[src/rtl/vend_coin_sequencer.sv]
// Vending-machine credit controller: round-robin coin arbitration, dispense handshake and change payout.
// Define VEND_TIMEOUT_EN to add an idle-collect timeout that refunds credit through a REFUND state.
module vend_coin_sequencer #(
  parameter int NUM_SLOTS   = 2,
  parameter int PRICE       = 5,
  parameter int CREDIT_W    = 4,
  parameter int TIMEOUT_CYC = 1000
) (
  input  logic                 clk,
  input  logic                 reset,
  input  logic [NUM_SLOTS-1:0] coin_valid,
  input  logic [NUM_SLOTS-1:0] coin_two,
  output logic [NUM_SLOTS-1:0] coin_ack,
  output logic                 vend_req,
  input  logic                 vend_done,
  output logic                 chg_valid,
  output logic                 chg_two,
  input  logic                 chg_ready,
  output logic [CREDIT_W-1:0]  credit,
  output logic [2:0]           state,
  output logic                 busy
);

  localparam int PtrW = (NUM_SLOTS > 1) ? $clog2(NUM_SLOTS) : 1;
  localparam logic [CREDIT_W-1:0] PriceC = CREDIT_W'(PRICE);
  localparam logic [CREDIT_W-1:0] OneC   = CREDIT_W'(1);
  localparam logic [CREDIT_W-1:0] TwoC   = CREDIT_W'(2);

  typedef enum logic [2:0] {
    IDLE    = 3'd0,
    COLLECT = 3'd1,
    VEND    = 3'd2,
    CHANGE  = 3'd3
`ifdef VEND_TIMEOUT_EN
    , REFUND = 3'd4
`endif
  } state_e;

  state_e                state_q, state_d;
  logic [CREDIT_W-1:0]   credit_q, credit_d;
  logic [NUM_SLOTS-1:0]  ack_q, ack_d;
  logic [PtrW-1:0]       rr_q, rr_d;
  logic                  vend_req_q, vend_req_d;
  logic                  chg_valid_q, chg_valid_d;
  logic                  chg_two_q, chg_two_d;
  logic                  busy_q, busy_d;

  logic [NUM_SLOTS-1:0]  eligible;
  logic                  grant_vld;
  logic [PtrW-1:0]       grant_idx;

`ifdef VEND_TIMEOUT_EN
  localparam int TmoW = $clog2(TIMEOUT_CYC + 1);
  logic [TmoW-1:0] tmo_q, tmo_d;
`endif

  function automatic logic [PtrW-1:0] slotAfter(input logic [PtrW-1:0] base, input int k);
    return PtrW'((int'(base) + k) % NUM_SLOTS);
  endfunction

  // A slot whose ack is still high is masked so a held coin_valid is never granted twice.
  always_comb begin
    eligible  = coin_valid & ~ack_q;
    grant_vld = 1'b0;
    grant_idx = rr_q;
    for (int k = 1; k <= NUM_SLOTS; k++) begin
      if (!grant_vld && eligible[slotAfter(rr_q, k)]) begin
        grant_vld = 1'b1;
        grant_idx = slotAfter(rr_q, k);
      end
    end
  end

  always_comb begin
    state_d  = state_q;
    credit_d = credit_q;
    ack_d    = '0;
    rr_d     = rr_q;
`ifdef VEND_TIMEOUT_EN
    tmo_d    = '0;
`endif
    case (state_q)
      IDLE, COLLECT: begin
        if (grant_vld) begin
          ack_d[grant_idx] = 1'b1;
          credit_d = credit_q + (coin_two[grant_idx] ? TwoC : OneC);
          rr_d     = grant_idx;
          state_d  = (credit_d >= PriceC) ? VEND : COLLECT;
        end
`ifdef VEND_TIMEOUT_EN
        else if (state_q == COLLECT) begin
          if (tmo_q == TmoW'(TIMEOUT_CYC - 1)) begin
            state_d = REFUND;
          end else begin
            tmo_d = tmo_q + 1'b1;
          end
        end
`endif
      end
      VEND: begin
        // vend_done only counts once the motor has actually seen vend_req.
        if (vend_req_q && vend_done) begin
          credit_d = credit_q - PriceC;
          state_d  = (credit_d == '0) ? IDLE : CHANGE;
        end
      end
      CHANGE
`ifdef VEND_TIMEOUT_EN
      , REFUND
`endif
      : begin
        if (chg_valid_q && chg_ready) begin
          credit_d = credit_q - (chg_two_q ? TwoC : OneC);
          if (credit_d == '0) begin
            state_d = IDLE;
          end
        end
      end
      default: begin
        state_d  = IDLE;
        credit_d = '0;
      end
    endcase

    vend_req_d  = (state_q == VEND) && !(vend_req_q && vend_done);
    chg_valid_d = (state_d == CHANGE)
`ifdef VEND_TIMEOUT_EN
                  || (state_d == REFUND)
`endif
                  ;
    chg_two_d   = chg_valid_d && (credit_d >= TwoC);
    busy_d      = (state_d == VEND) || chg_valid_d;
  end

  always_ff @(posedge clk or posedge reset) begin
    if (reset) begin
      state_q     <= IDLE;
      credit_q    <= '0;
      ack_q       <= '0;
      rr_q        <= '0;
      vend_req_q  <= 1'b0;
      chg_valid_q <= 1'b0;
      chg_two_q   <= 1'b0;
      busy_q      <= 1'b0;
`ifdef VEND_TIMEOUT_EN
      tmo_q       <= '0;
`endif
    end else begin
      state_q     <= state_d;
      credit_q    <= credit_d;
      ack_q       <= ack_d;
      rr_q        <= rr_d;
      vend_req_q  <= vend_req_d;
      chg_valid_q <= chg_valid_d;
      chg_two_q   <= chg_two_d;
      busy_q      <= busy_d;
`ifdef VEND_TIMEOUT_EN
      tmo_q       <= tmo_d;
`endif
    end
  end

  assign coin_ack  = ack_q;
  assign vend_req  = vend_req_q;
  assign chg_valid = chg_valid_q;
  assign chg_two   = chg_two_q;
  assign credit    = credit_q;
  assign state     = state_q;
  assign busy      = busy_q;

endmodule

[config.mk]
export PLATFORM = ihp-sg13g2
export DESIGN_NAME = vend_coin_sequencer
export DESIGN_NICKNAME = d
export VERILOG_FILES = /design/src/rtl/vend_coin_sequencer.sv
export SDC_FILE = /design/constraint.sdc
export NUM_CORES = 1
export LEC_CHECK = 0
export BUFFER_PORTS_ARGS = -buffer_cell sg13g2_buf_2
export CAP_MARGIN = 20
export CORE_AREA = 18 18 81 84
export CTS_BUF_LIST = sg13g2_buf_2 sg13g2_buf_4 sg13g2_buf_8
export DETAILED_ROUTE_END_ITERATION = 8
export DIE_AREA = 0 0 99 102
export GPL_ROUTABILITY_DRIVEN = 0
export HOLD_SLACK_MARGIN = 0.08
export PLACE_DENSITY = 0.59
export SLEW_MARGIN = 5
export SYNTH_ARGS = -nofsm -noshare
export SYNTH_HDL_FRONTEND = slang
export SYNTH_SLANG_ARGS = --single-unit
[constraint.sdc]
create_clock -name clk -period 3.4 [get_ports clk]
set_input_delay 1.02 -clock clk [delete_from_list [all_inputs] [get_ports clk]]
set_output_delay 1.02 -clock clk [all_outputs]
set_load 0.005 [all_outputs]
==> key figures, run 1 <==
Run status
  • Status: completed

Floorplan
  • Rows: 17
  • Core Box Area: 4010 sq um
  • Tap Count: 0
  • Starting density of the core: 37.1%
  • Horiz. Die Dim: 99 um
  • Boundary Pins: 21
  • Height of the die: 102 um
  • Total die area: 10,100 sq um

CTS
  • Hold-fix buffers, CTS: 0
  • Post-CTS sizing: 0
  • Clk sinks: 12
  • Number of buffers created by CTS: 3
  • Root Driver: buf_2
  • Maximum clock path buffer count: 2
  • CTS tree: built
  • H-tree levels: 1
  • Post-CTS Setup Inserts: 0
  • Clock latency on the worst-skew pair: 0.16 ns
  • Worst-path clk slew: 0.07 ns

STA
  • Min Hold Slack: 0.363 ns
  • RSZ-0062 raised after global routing: no
  • Final Skew: 0.00287 ns
  • Final Cycle Share: 56.5%
  • Worst slew margin: 90.2%
  • Tmin final: 1.92 ns
  • Max Slew Vio Count: 0
  • Pins over their fanout limit: 0
  • Fmax: 0.521 GHz
  • Final setup viols: 0
  • Setup TNS: 0 ns
  • Slew of the pin with the lowest slew margin: 0.245 ns
  • Final Hold Viols: 0

Finish
  • Diodes inserted: 0
  • Final nets: 131
  • Fill cells: 266
  • Area grow syn2layout: 9.02%
  • Share of layout cells above drive strength 1: 23.1%
  • Final core occ: 40.5%

Synthesis
  • Main synth FF type: dfrbpq_1
  • Sequential fraction of the synthesis area: 39.5%
  • Syn avg cell area: 15.0 sq um
  • Mapped cell area: 1490 sq um
  • Yosys reg bits: 12
  • Mapped Nets: 107
  • Mapped Cells: 99
  • Synthesis warning total: 1
  • Netlist cell types: 32

Critical path
  • Worst path required time: 3.46 ns
  • CP max FO: 6
  • Worst path cell trace: buf_2, nand3_1, nor4_1, or3_1, a22oi_1, xnor2_1, nor3_1, nor2_2
  • Startpoint Class: input port
  • CP max-delay cell: nand3_1
  • Crit. End Element: flop
  • CP arrival: 1.98 ns
  • Crit Path Category: input port to flop
  • Max incr delay on CP: 0.22 ns

Placed design
  • Input/output buffers: 19
  • Post-DP HPWL: 2250 um

Run
  • Max cap viols: 0

Routing
  • Via Count: 754
  • Post-Route WL: 2820 um
  • DRC viols: 0
  • Iter 0 DRT Violations: 63
  • Antenna-violating nets left: 0
  • Routed wire length per instance: 23.3 um
  • Via-to-Cell Ratio: 6.23
  • Drt pass-1 iters: 4

Power
  • Pwr Density: 395 nW/um^2
  • Pleak: 155 nW
  • VDD IR max: 2.53 mV

GRT
  • GR Overflow Total: 0
  • Initial antenna violation count: 0
  • Pin count of the biggest net entering global routing: 9
  • Global-route wire length before repair: 4600 um
  • Total GRT Usage: 4.10%
  • Vias in the first global route: 782

Hold path
  • Hold Crit Class: flop to flop
-- synth_stat cells, types with 2 or more instances --
library cell	count	share of area, %
nor2b_1	2	1.2
a21o_1	3	2.6
a22oi_1	3	2.2
nand2_1	7	3.4
inv_1	9	3.3
o21ai_1	11	6.7
xnor2_1	3	2.9
nand3_1	2	1.2
a21oi_1	5	3.0
and2_1	2	1.2
nand2b_1	2	1.2
nor3_1	6	3.7
dfrbpq_1	12	40
nand2b_2	2	2.0
buf_8	4	6.3
nand3b_1	2	1.7
buf_1	2	0.98
nor2_1	5	2.4
a221oi_1	4	3.9
-- critical path, delay by kind of cell --
family                    cells  cell delay, ns
buffers and inverters         1            0.05
xor gates and xnor gates      1            0.13
AOI/OAI and AO/OA             1            0.07
and+or+nand+nor               5            0.70
-- path summary, 6_finish.rpt --
| kind | startpoint | endpoint | slack, ns | cells after the start |
|---|---|---|---|---|
| min in group asynchronous | reset | coin_ack[1] | 1.16 | 2 |
| max in group asynchronous | reset | chg_two | 1.97 | 3 |
| worst max register to register | credit[1] | chg_two | 2.08 | 8 |
| worst min-delay path | rr_q | rr_q | 0.36 | 2 |
| worst min register to register | rr_q | rr_q | 0.36 | 2 |
| worst max-delay path | chg_ready | chg_two | 1.48 | 8 |
-- layer usage --
layer,vias to the layer above,GRT usage (%),routed length [um]
Metal5,-,0,0
Metal4,0,0,73
Metal3,19,6.84,1240
Metal2,342,9.83,1510
Metal1,393,-,-
-- placed cells by master, fill, tap and decap left out, drive strengths merged, types with 2 or more instances in the layout --
cell / count
a21o: 4
a21oi: 5
a221oi: 4
a22oi: 3
and2: 2
buf: 28
dfrbpq: 12
inv: 10
nand2: 7
nand2b: 4
nand3: 2
nand3b: 2
nor2: 6
nor2b: 3
nor3: 6
o21ai: 11
xnor2: 3
-- cell families (layout without fill, tap and decap cells) --
logic type	Yosys count	in the layout	share of synthesized area (%)
buffers and inverters	16	38	11.1
other	1	1	0.488
XOR/XNOR	4	4	3.90
AO/OA/AOI/OAI	27	27	19.4
flip-flops	12	12	39.5
multiplexers	1	1	1.22
AND/OR/NAND/NOR	38	38	24.4
-- stage by stage --
stage	area [sq um]	setup slack, ns	std cells	power (mW)
floorplan	1490	1.52	99	0.542
global placement	1590	1.33	118	0.601
detailed placement	1590	1.33	118	0.601
CTS	1620	1.49	121	0.648
global route	1620	1.41	121	0.692
finish	1620	1.48	121	0.640
-- area by class of cell --
type,count,area (sq um),share of cell area [%]
inverter,10,56.2,3.47
tie,1,7.26,0.447
sequential,12,588,36.2
multi-input combinational,70,728,44.9
clock buffer,3,27.2,1.68
timing repair buffer,25,216,13.3
-- power breakdown --
group          switching [mW]  total, mW  internal [mW]
combinational           0.146      0.272          0.126
sequential             0.0433      0.323          0.280
clock                  0.0271     0.0449         0.0177
-- registers in the layout (all words and copies together) (netlist names) --
| register | cells |
|---|---|
| busy | 1 |
| chg_two | 1 |
| chg_valid | 1 |
| coin_ack | 2 |
| credit | 4 |
| rr_q | 1 |
| state | 1 |
| vend_req | 1 |
No activity file was read; power rests on OpenSTA's default activity.
==> inputs of run 2 (changes only) <==
--- a/config.mk
+++ b/config.mk
@@ -13,7 +13,7 @@
 export DIE_AREA = 0 0 99 102
 export GPL_ROUTABILITY_DRIVEN = 0
 export HOLD_SLACK_MARGIN = 0.08
-export PLACE_DENSITY = 0.59
+export PLACE_DENSITY = 0.61
 export SLEW_MARGIN = 5
 export SYNTH_ARGS = -nofsm -noshare
 export SYNTH_HDL_FRONTEND = slang
==> constraint.sdc (replaced) <==
create_clock -name clk -period 1.7 [get_ports clk]
set_input_delay 0.51 -clock clk [delete_from_list [all_inputs] [get_ports clk]]
set_output_delay 0.51 -clock clk [all_outputs]
set_load 0.005 [all_outputs]
==> key figures, run 2 (synthesized netlist as in run 1, its figures left out) <==
Run status
  • Status: completed

Hold path
  • Hold Crit Class: flop to flop

STA
  • Worst slew margin: 90.9%
  • Tmin final: 1.41 ns
  • Setup TNS: 0 ns
  • Final Hold Viols: 0
  • Final Skew: 0.00880 ns
  • Fmax: 0.711 GHz
  • Final setup viols: 0
  • Max Slew Vio Count: 0
  • Slew of the pin with the lowest slew margin: 0.229 ns
  • RSZ-0062 raised after global routing: no
  • Final Cycle Share: 82.8%
  • Pins over their fanout limit: 0
  • Min Hold Slack: 0.362 ns

Floorplan
  • Rows: 17
  • Height of the die: 102 um
  • Core Box Area: 4010 sq um
  • Horiz. Die Dim: 99 um
  • Boundary Pins: 21
  • Starting density of the core: 37.1%
  • Tap Count: 0
  • Total die area: 10,100 sq um

GRT
  • Vias in the first global route: 792
  • Initial antenna violation count: 0
  • Total GRT Usage: 4.32%
  • Pin count of the biggest net entering global routing: 9
  • GR Overflow Total: 0
  • Global-route wire length before repair: 4800 um

Finish
  • Fill cells: 276
  • Diodes inserted: 0
  • Share of layout cells above drive strength 1: 24.2%
  • Largest register FFs: 4
  • Final nets: 130
  • Final instance area: 1620 sq um
  • Commonest non-fill, non-tap cell in the layout: buf_2
  • Most frequent cells in the layout: buf_2 (23), dfrbpq_1 (12), o21ai_1 (11)
  • Area grow syn2layout: 8.66%
  • Final Non-Filler Cells: 120
  • Final core occ: 40.3%

CTS
  • Post-CTS sizing: 0
  • CTS tree: built
  • Root Driver: buf_2
  • Number of buffers created by CTS: 3
  • Clock latency on the worst-skew pair: 0.17 ns
  • Post-CTS Setup Inserts: 0
  • Worst-path clk slew: 0.07 ns
  • Maximum clock path buffer count: 2
  • Clk sinks: 12
  • Hold-fix buffers, CTS: 0
  • H-tree levels: 1

Critical path
  • Startpoint Class: input port
  • Crit. End Element: flop
  • CP max FO: 6
  • Crit Path Category: input port to flop
  • CP arrival: 1.47 ns
  • R2r setup slk: 0.42 ns
  • Worst path required time: 1.77 ns

Placed design
  • Post-DP Area: 1590 sq um
  • Placed cell count: 117
  • Input/output buffers: 19
  • Post-DP HPWL: 2340 um

Routing
  • Metal3 WL post-DR: 1160 um
  • Iter 0 DRT Violations: 108
  • DRC viols: 0
  • Via Count: 782
  • Via-to-Cell Ratio: 6.52
  • Drt pass-1 iters: 4
  • Antenna-violating nets left: 0
  • Routed wire length per instance: 24.5 um
  • WL Metal2: 1630 um
  • Post-Route WL: 2930 um
  • Metal4 routed WL: 136 um

Run
  • Max cap viols: 0

Power
  • VDD IR max: 4.83 mV
  • Pwr Density: 797 nW/um^2
  • Pleak: 153 nW
## run 2: cell types whose count changed in the layout (fill, tap and decap cells not counted), sizes merged
cell	previous run	this run
buf	28	27
## run 2: area by class of cell
type	instances	area [sq um]	area share (%)
Inverter	10	56.2	3.48
Multi-Input combinational cell	70	728	45.0
Clock buffer	3	27.2	1.68
Sequential cell	12	588	36.4
Timing Repair Buffer	24	210	13.0
Tie cell	1	7.26	0.449
## run 2: through the flow
| step | worst slack, ns | power [mW] |
|---|---|---|
| 6_report | 0.293 | 1.29 |
| 2_1_floorplan | 0.330 | 1.08 |
| 3_3_place_gp | 0.105 | 1.20 |
| 4_1_cts | 0.309 | 1.30 |
| 5_1_grt | 0.208 | 1.40 |
| 3_5_place_dp | 0.108 | 1.21 |
## run 2: final timing paths
kind	startpoint	endpoint	cells after the start
max	coin_valid[1]	chg_two	8
min	rr_q	rr_q	2
max reg2reg	state[0]	chg_two	7
min reg2reg	rr_q	rr_q	2
max in group asynchronous	reset	vend_req	3
min in group asynchronous	reset	coin_ack[1]	2
## run 2: layer usage
metal / vias up / global-route usage [%] / part of all wire (%)
Metal1: 393 / - / -
Metal2: 371 / 12.0 / 56
Metal3: 18 / 5.87 / 40
Metal4: 0 / 0 / 4.6
Metal5: - / 0 / 0
## run 2: critical path, cell delays in order
cell      delay, ns
buf_2          0.06
nor2b_2        0.17
nand2_1        0.08
a221oi_1       0.17
a221oi_1       0.13
xnor2_1        0.13
nor3_1         0.18
nor2_2         0.05
## run 2: report_power, final
group	switching (mW)	internal [mW]
Combinational	0.274	0.251
Sequential	0.110	0.560
Clock	0.0584	0.0354
==> inputs of run 3 (changes only) <==
==> constraint.sdc (replaced) <==
create_clock -name clk -period 1.2 [get_ports clk]
set_input_delay 0.36 -clock clk [delete_from_list [all_inputs] [get_ports clk]]
set_output_delay 0.36 -clock clk [all_outputs]
set_load 0.005 [all_outputs]
==> key figures, run 3 (synthesized netlist as in run 1, its figures left out) <==
Critical path
  • CP arrival: 1.28 ns
  • R2R cell count: 8
  • Crit. End Element: flop
  • Crit Path Category: input port to flop
  • Startpoint Class: input port
  • Worst path required time: 1.25 ns
  • CP max FO: 5

Routing
  • Metal4 routed WL: 106 um
  • WL Metal2: 1730 um
  • Antenna-violating nets left: 0
  • Via Count: 846
  • Via-to-Cell Ratio: 5.68
  • Routed wire length per instance: 20.9 um
  • Metal3 WL post-DR: 1280 um
  • Drt pass-1 iters: 4
  • Post-Route WL: 3110 um
  • Iter 0 DRT Violations: 95
  • DRC viols: 0

CTS
  • CTS tree: built
  • Worst-path clk slew: 0.06 ns
  • Clk sinks: 12
  • Clock latency on the worst-skew pair: 0.17 ns
  • Maximum clock path buffer count: 2
  • H-tree levels: 1
  • Number of buffers created by CTS: 3
  • Hold-fix buffers, CTS: 0
  • Root Driver: buf_2

Floorplan
  • Rows: 17
  • Total die area: 10,100 sq um
  • Tap Count: 0
  • Starting density of the core: 37.1%
  • Height of the die: 102 um
  • Horiz. Die Dim: 99 um
  • Core Box Area: 4010 sq um
  • Boundary Pins: 21

GRT
  • Initial antenna violation count: 0
  • Vias in the first global route: 873
  • GR Overflow Total: 0
  • Global-route wire length before repair: 5070 um
  • Pin count of the biggest net entering global routing: 9
  • Total GRT Usage: 4.54%

STA
  • Slew of the pin with the lowest slew margin: 0.206 ns
  • Final Hold Viols: 0
  • Final Cycle Share: 103%
  • Pins over their fanout limit: 0
  • Max Slew Vio Count: 0
  • Final Skew: 0.00900 ns
  • RSZ-0062 raised after global routing: yes
  • Final setup viols: 4
  • Worst slew margin: 91.8%
  • Fmax: 0.811 GHz
  • Final worst slack: -0.0337 ns
  • Min Hold Slack: 0.390 ns
  • Tmin final: 1.23 ns

Power
  • Tot Pwr: 1.97 mW
  • Pleak: 140 nW
  • VDD IR max: 8.55 mV
  • Pwr Density: 1030 nW/um^2

Run status
  • Status: complete, but fails checks
  • Failing checks: negative setup slack

Finish
  • Fill cells: 256
  • Most frequent cells in the layout: buf_1 (28), buf_2 (25), o21ai_1 (11)
  • Diodes inserted: 0
  • Commonest non-fill, non-tap cell in the layout: buf_1
  • Final core occ: 47.5%
  • Share of layout cells above drive strength 1: 24.8%
  • Area grow syn2layout: 27.9%
  • Final nets: 159
  • Largest register FFs: 4

Placed design
  • Post-DP HPWL: 2410 um
  • Input/output buffers: 19

Hold path
  • Hold Crit Depth: 2
  • Hold Crit Class: flop to flop

Run
  • Max cap viols: 0
run 3: cell count changes in the layout (fill, tap and decap cells not counted), sizes merged:
cell  before  now
buf       27   56
run 3: worst paths after layout:
check | slack [ns] | end | start
min in group asynchronous | 0.49 | coin_ack[0] | reset
worst max register to register | 0 | state[0] | rr_q
worst max-delay path | -0.03 | state[0] | coin_valid[1]
max in group asynchronous | 0.50 | credit[3] | reset
worst min register to register | 0.39 | vend_req | vend_req
worst min-delay path | 0.39 | vend_req | vend_req
run 3: critical path, cell delays in order:
cell	delay, ns
buf_16	0.06
nor2b_2	0.09
o21ai_1	0.12
mux2_1	0.21
buf_2	0.09
o21ai_1	0.09
o21ai_1	0.10
nor2b_1	0.09
o21ai_1	0.07
run 3: stage by stage:
stage / TNS (ns) / instance area (sq um) / setup slack, ns / std cells
CTS: 0 / 1800 / 0.00126 / 143
finish: -0.0600 / 1900 / -0.0337 / 149
global route: -0.350 / 1900 / -0.103 / 149
global placement: -0.568 / 1740 / -0.184 / 136
floorplan: -0.00908 / 1500 / -0.00635 / 99
detailed placement: -0.611 / 1740 / -0.178 / 136
run 3: routing by layer:
metal / global-route usage (%) / part of all wire (%)
Metal2: 11.9 / 55
Metal3: 6.58 / 41
Metal5: 0 / 0
Metal4: 0.188 / 3.4
run 3: repair_timing:
item                                    4_1_cts  5_1_grt
endpoints found under the setup margin        1        5
setup buffers                                 4        6
gates resized for setup                       0        8
pin swaps                                     1        9
gates cloned                                  0        0
run 3: final cells by class:
| cell class | count | area [sq um] | share of cell area (%) |
|---|---|---|---|
| Tie cell | 1 | 7.26 | 0.381 |
| Clock buffer | 3 | 27.2 | 1.43 |
| Timing Repair Buffer | 53 | 486 | 25.5 |
| Inverter | 10 | 56.2 | 2.96 |
| Sequential cell | 12 | 591 | 31.1 |
| Multi-Input combinational cell | 70 | 735 | 38.6 |
run 3: power by group:
part	switching, mW	internal (mW)
Sequential	0.138	0.798
Clock	0.0769	0.0500
Combinational	0.455	0.447
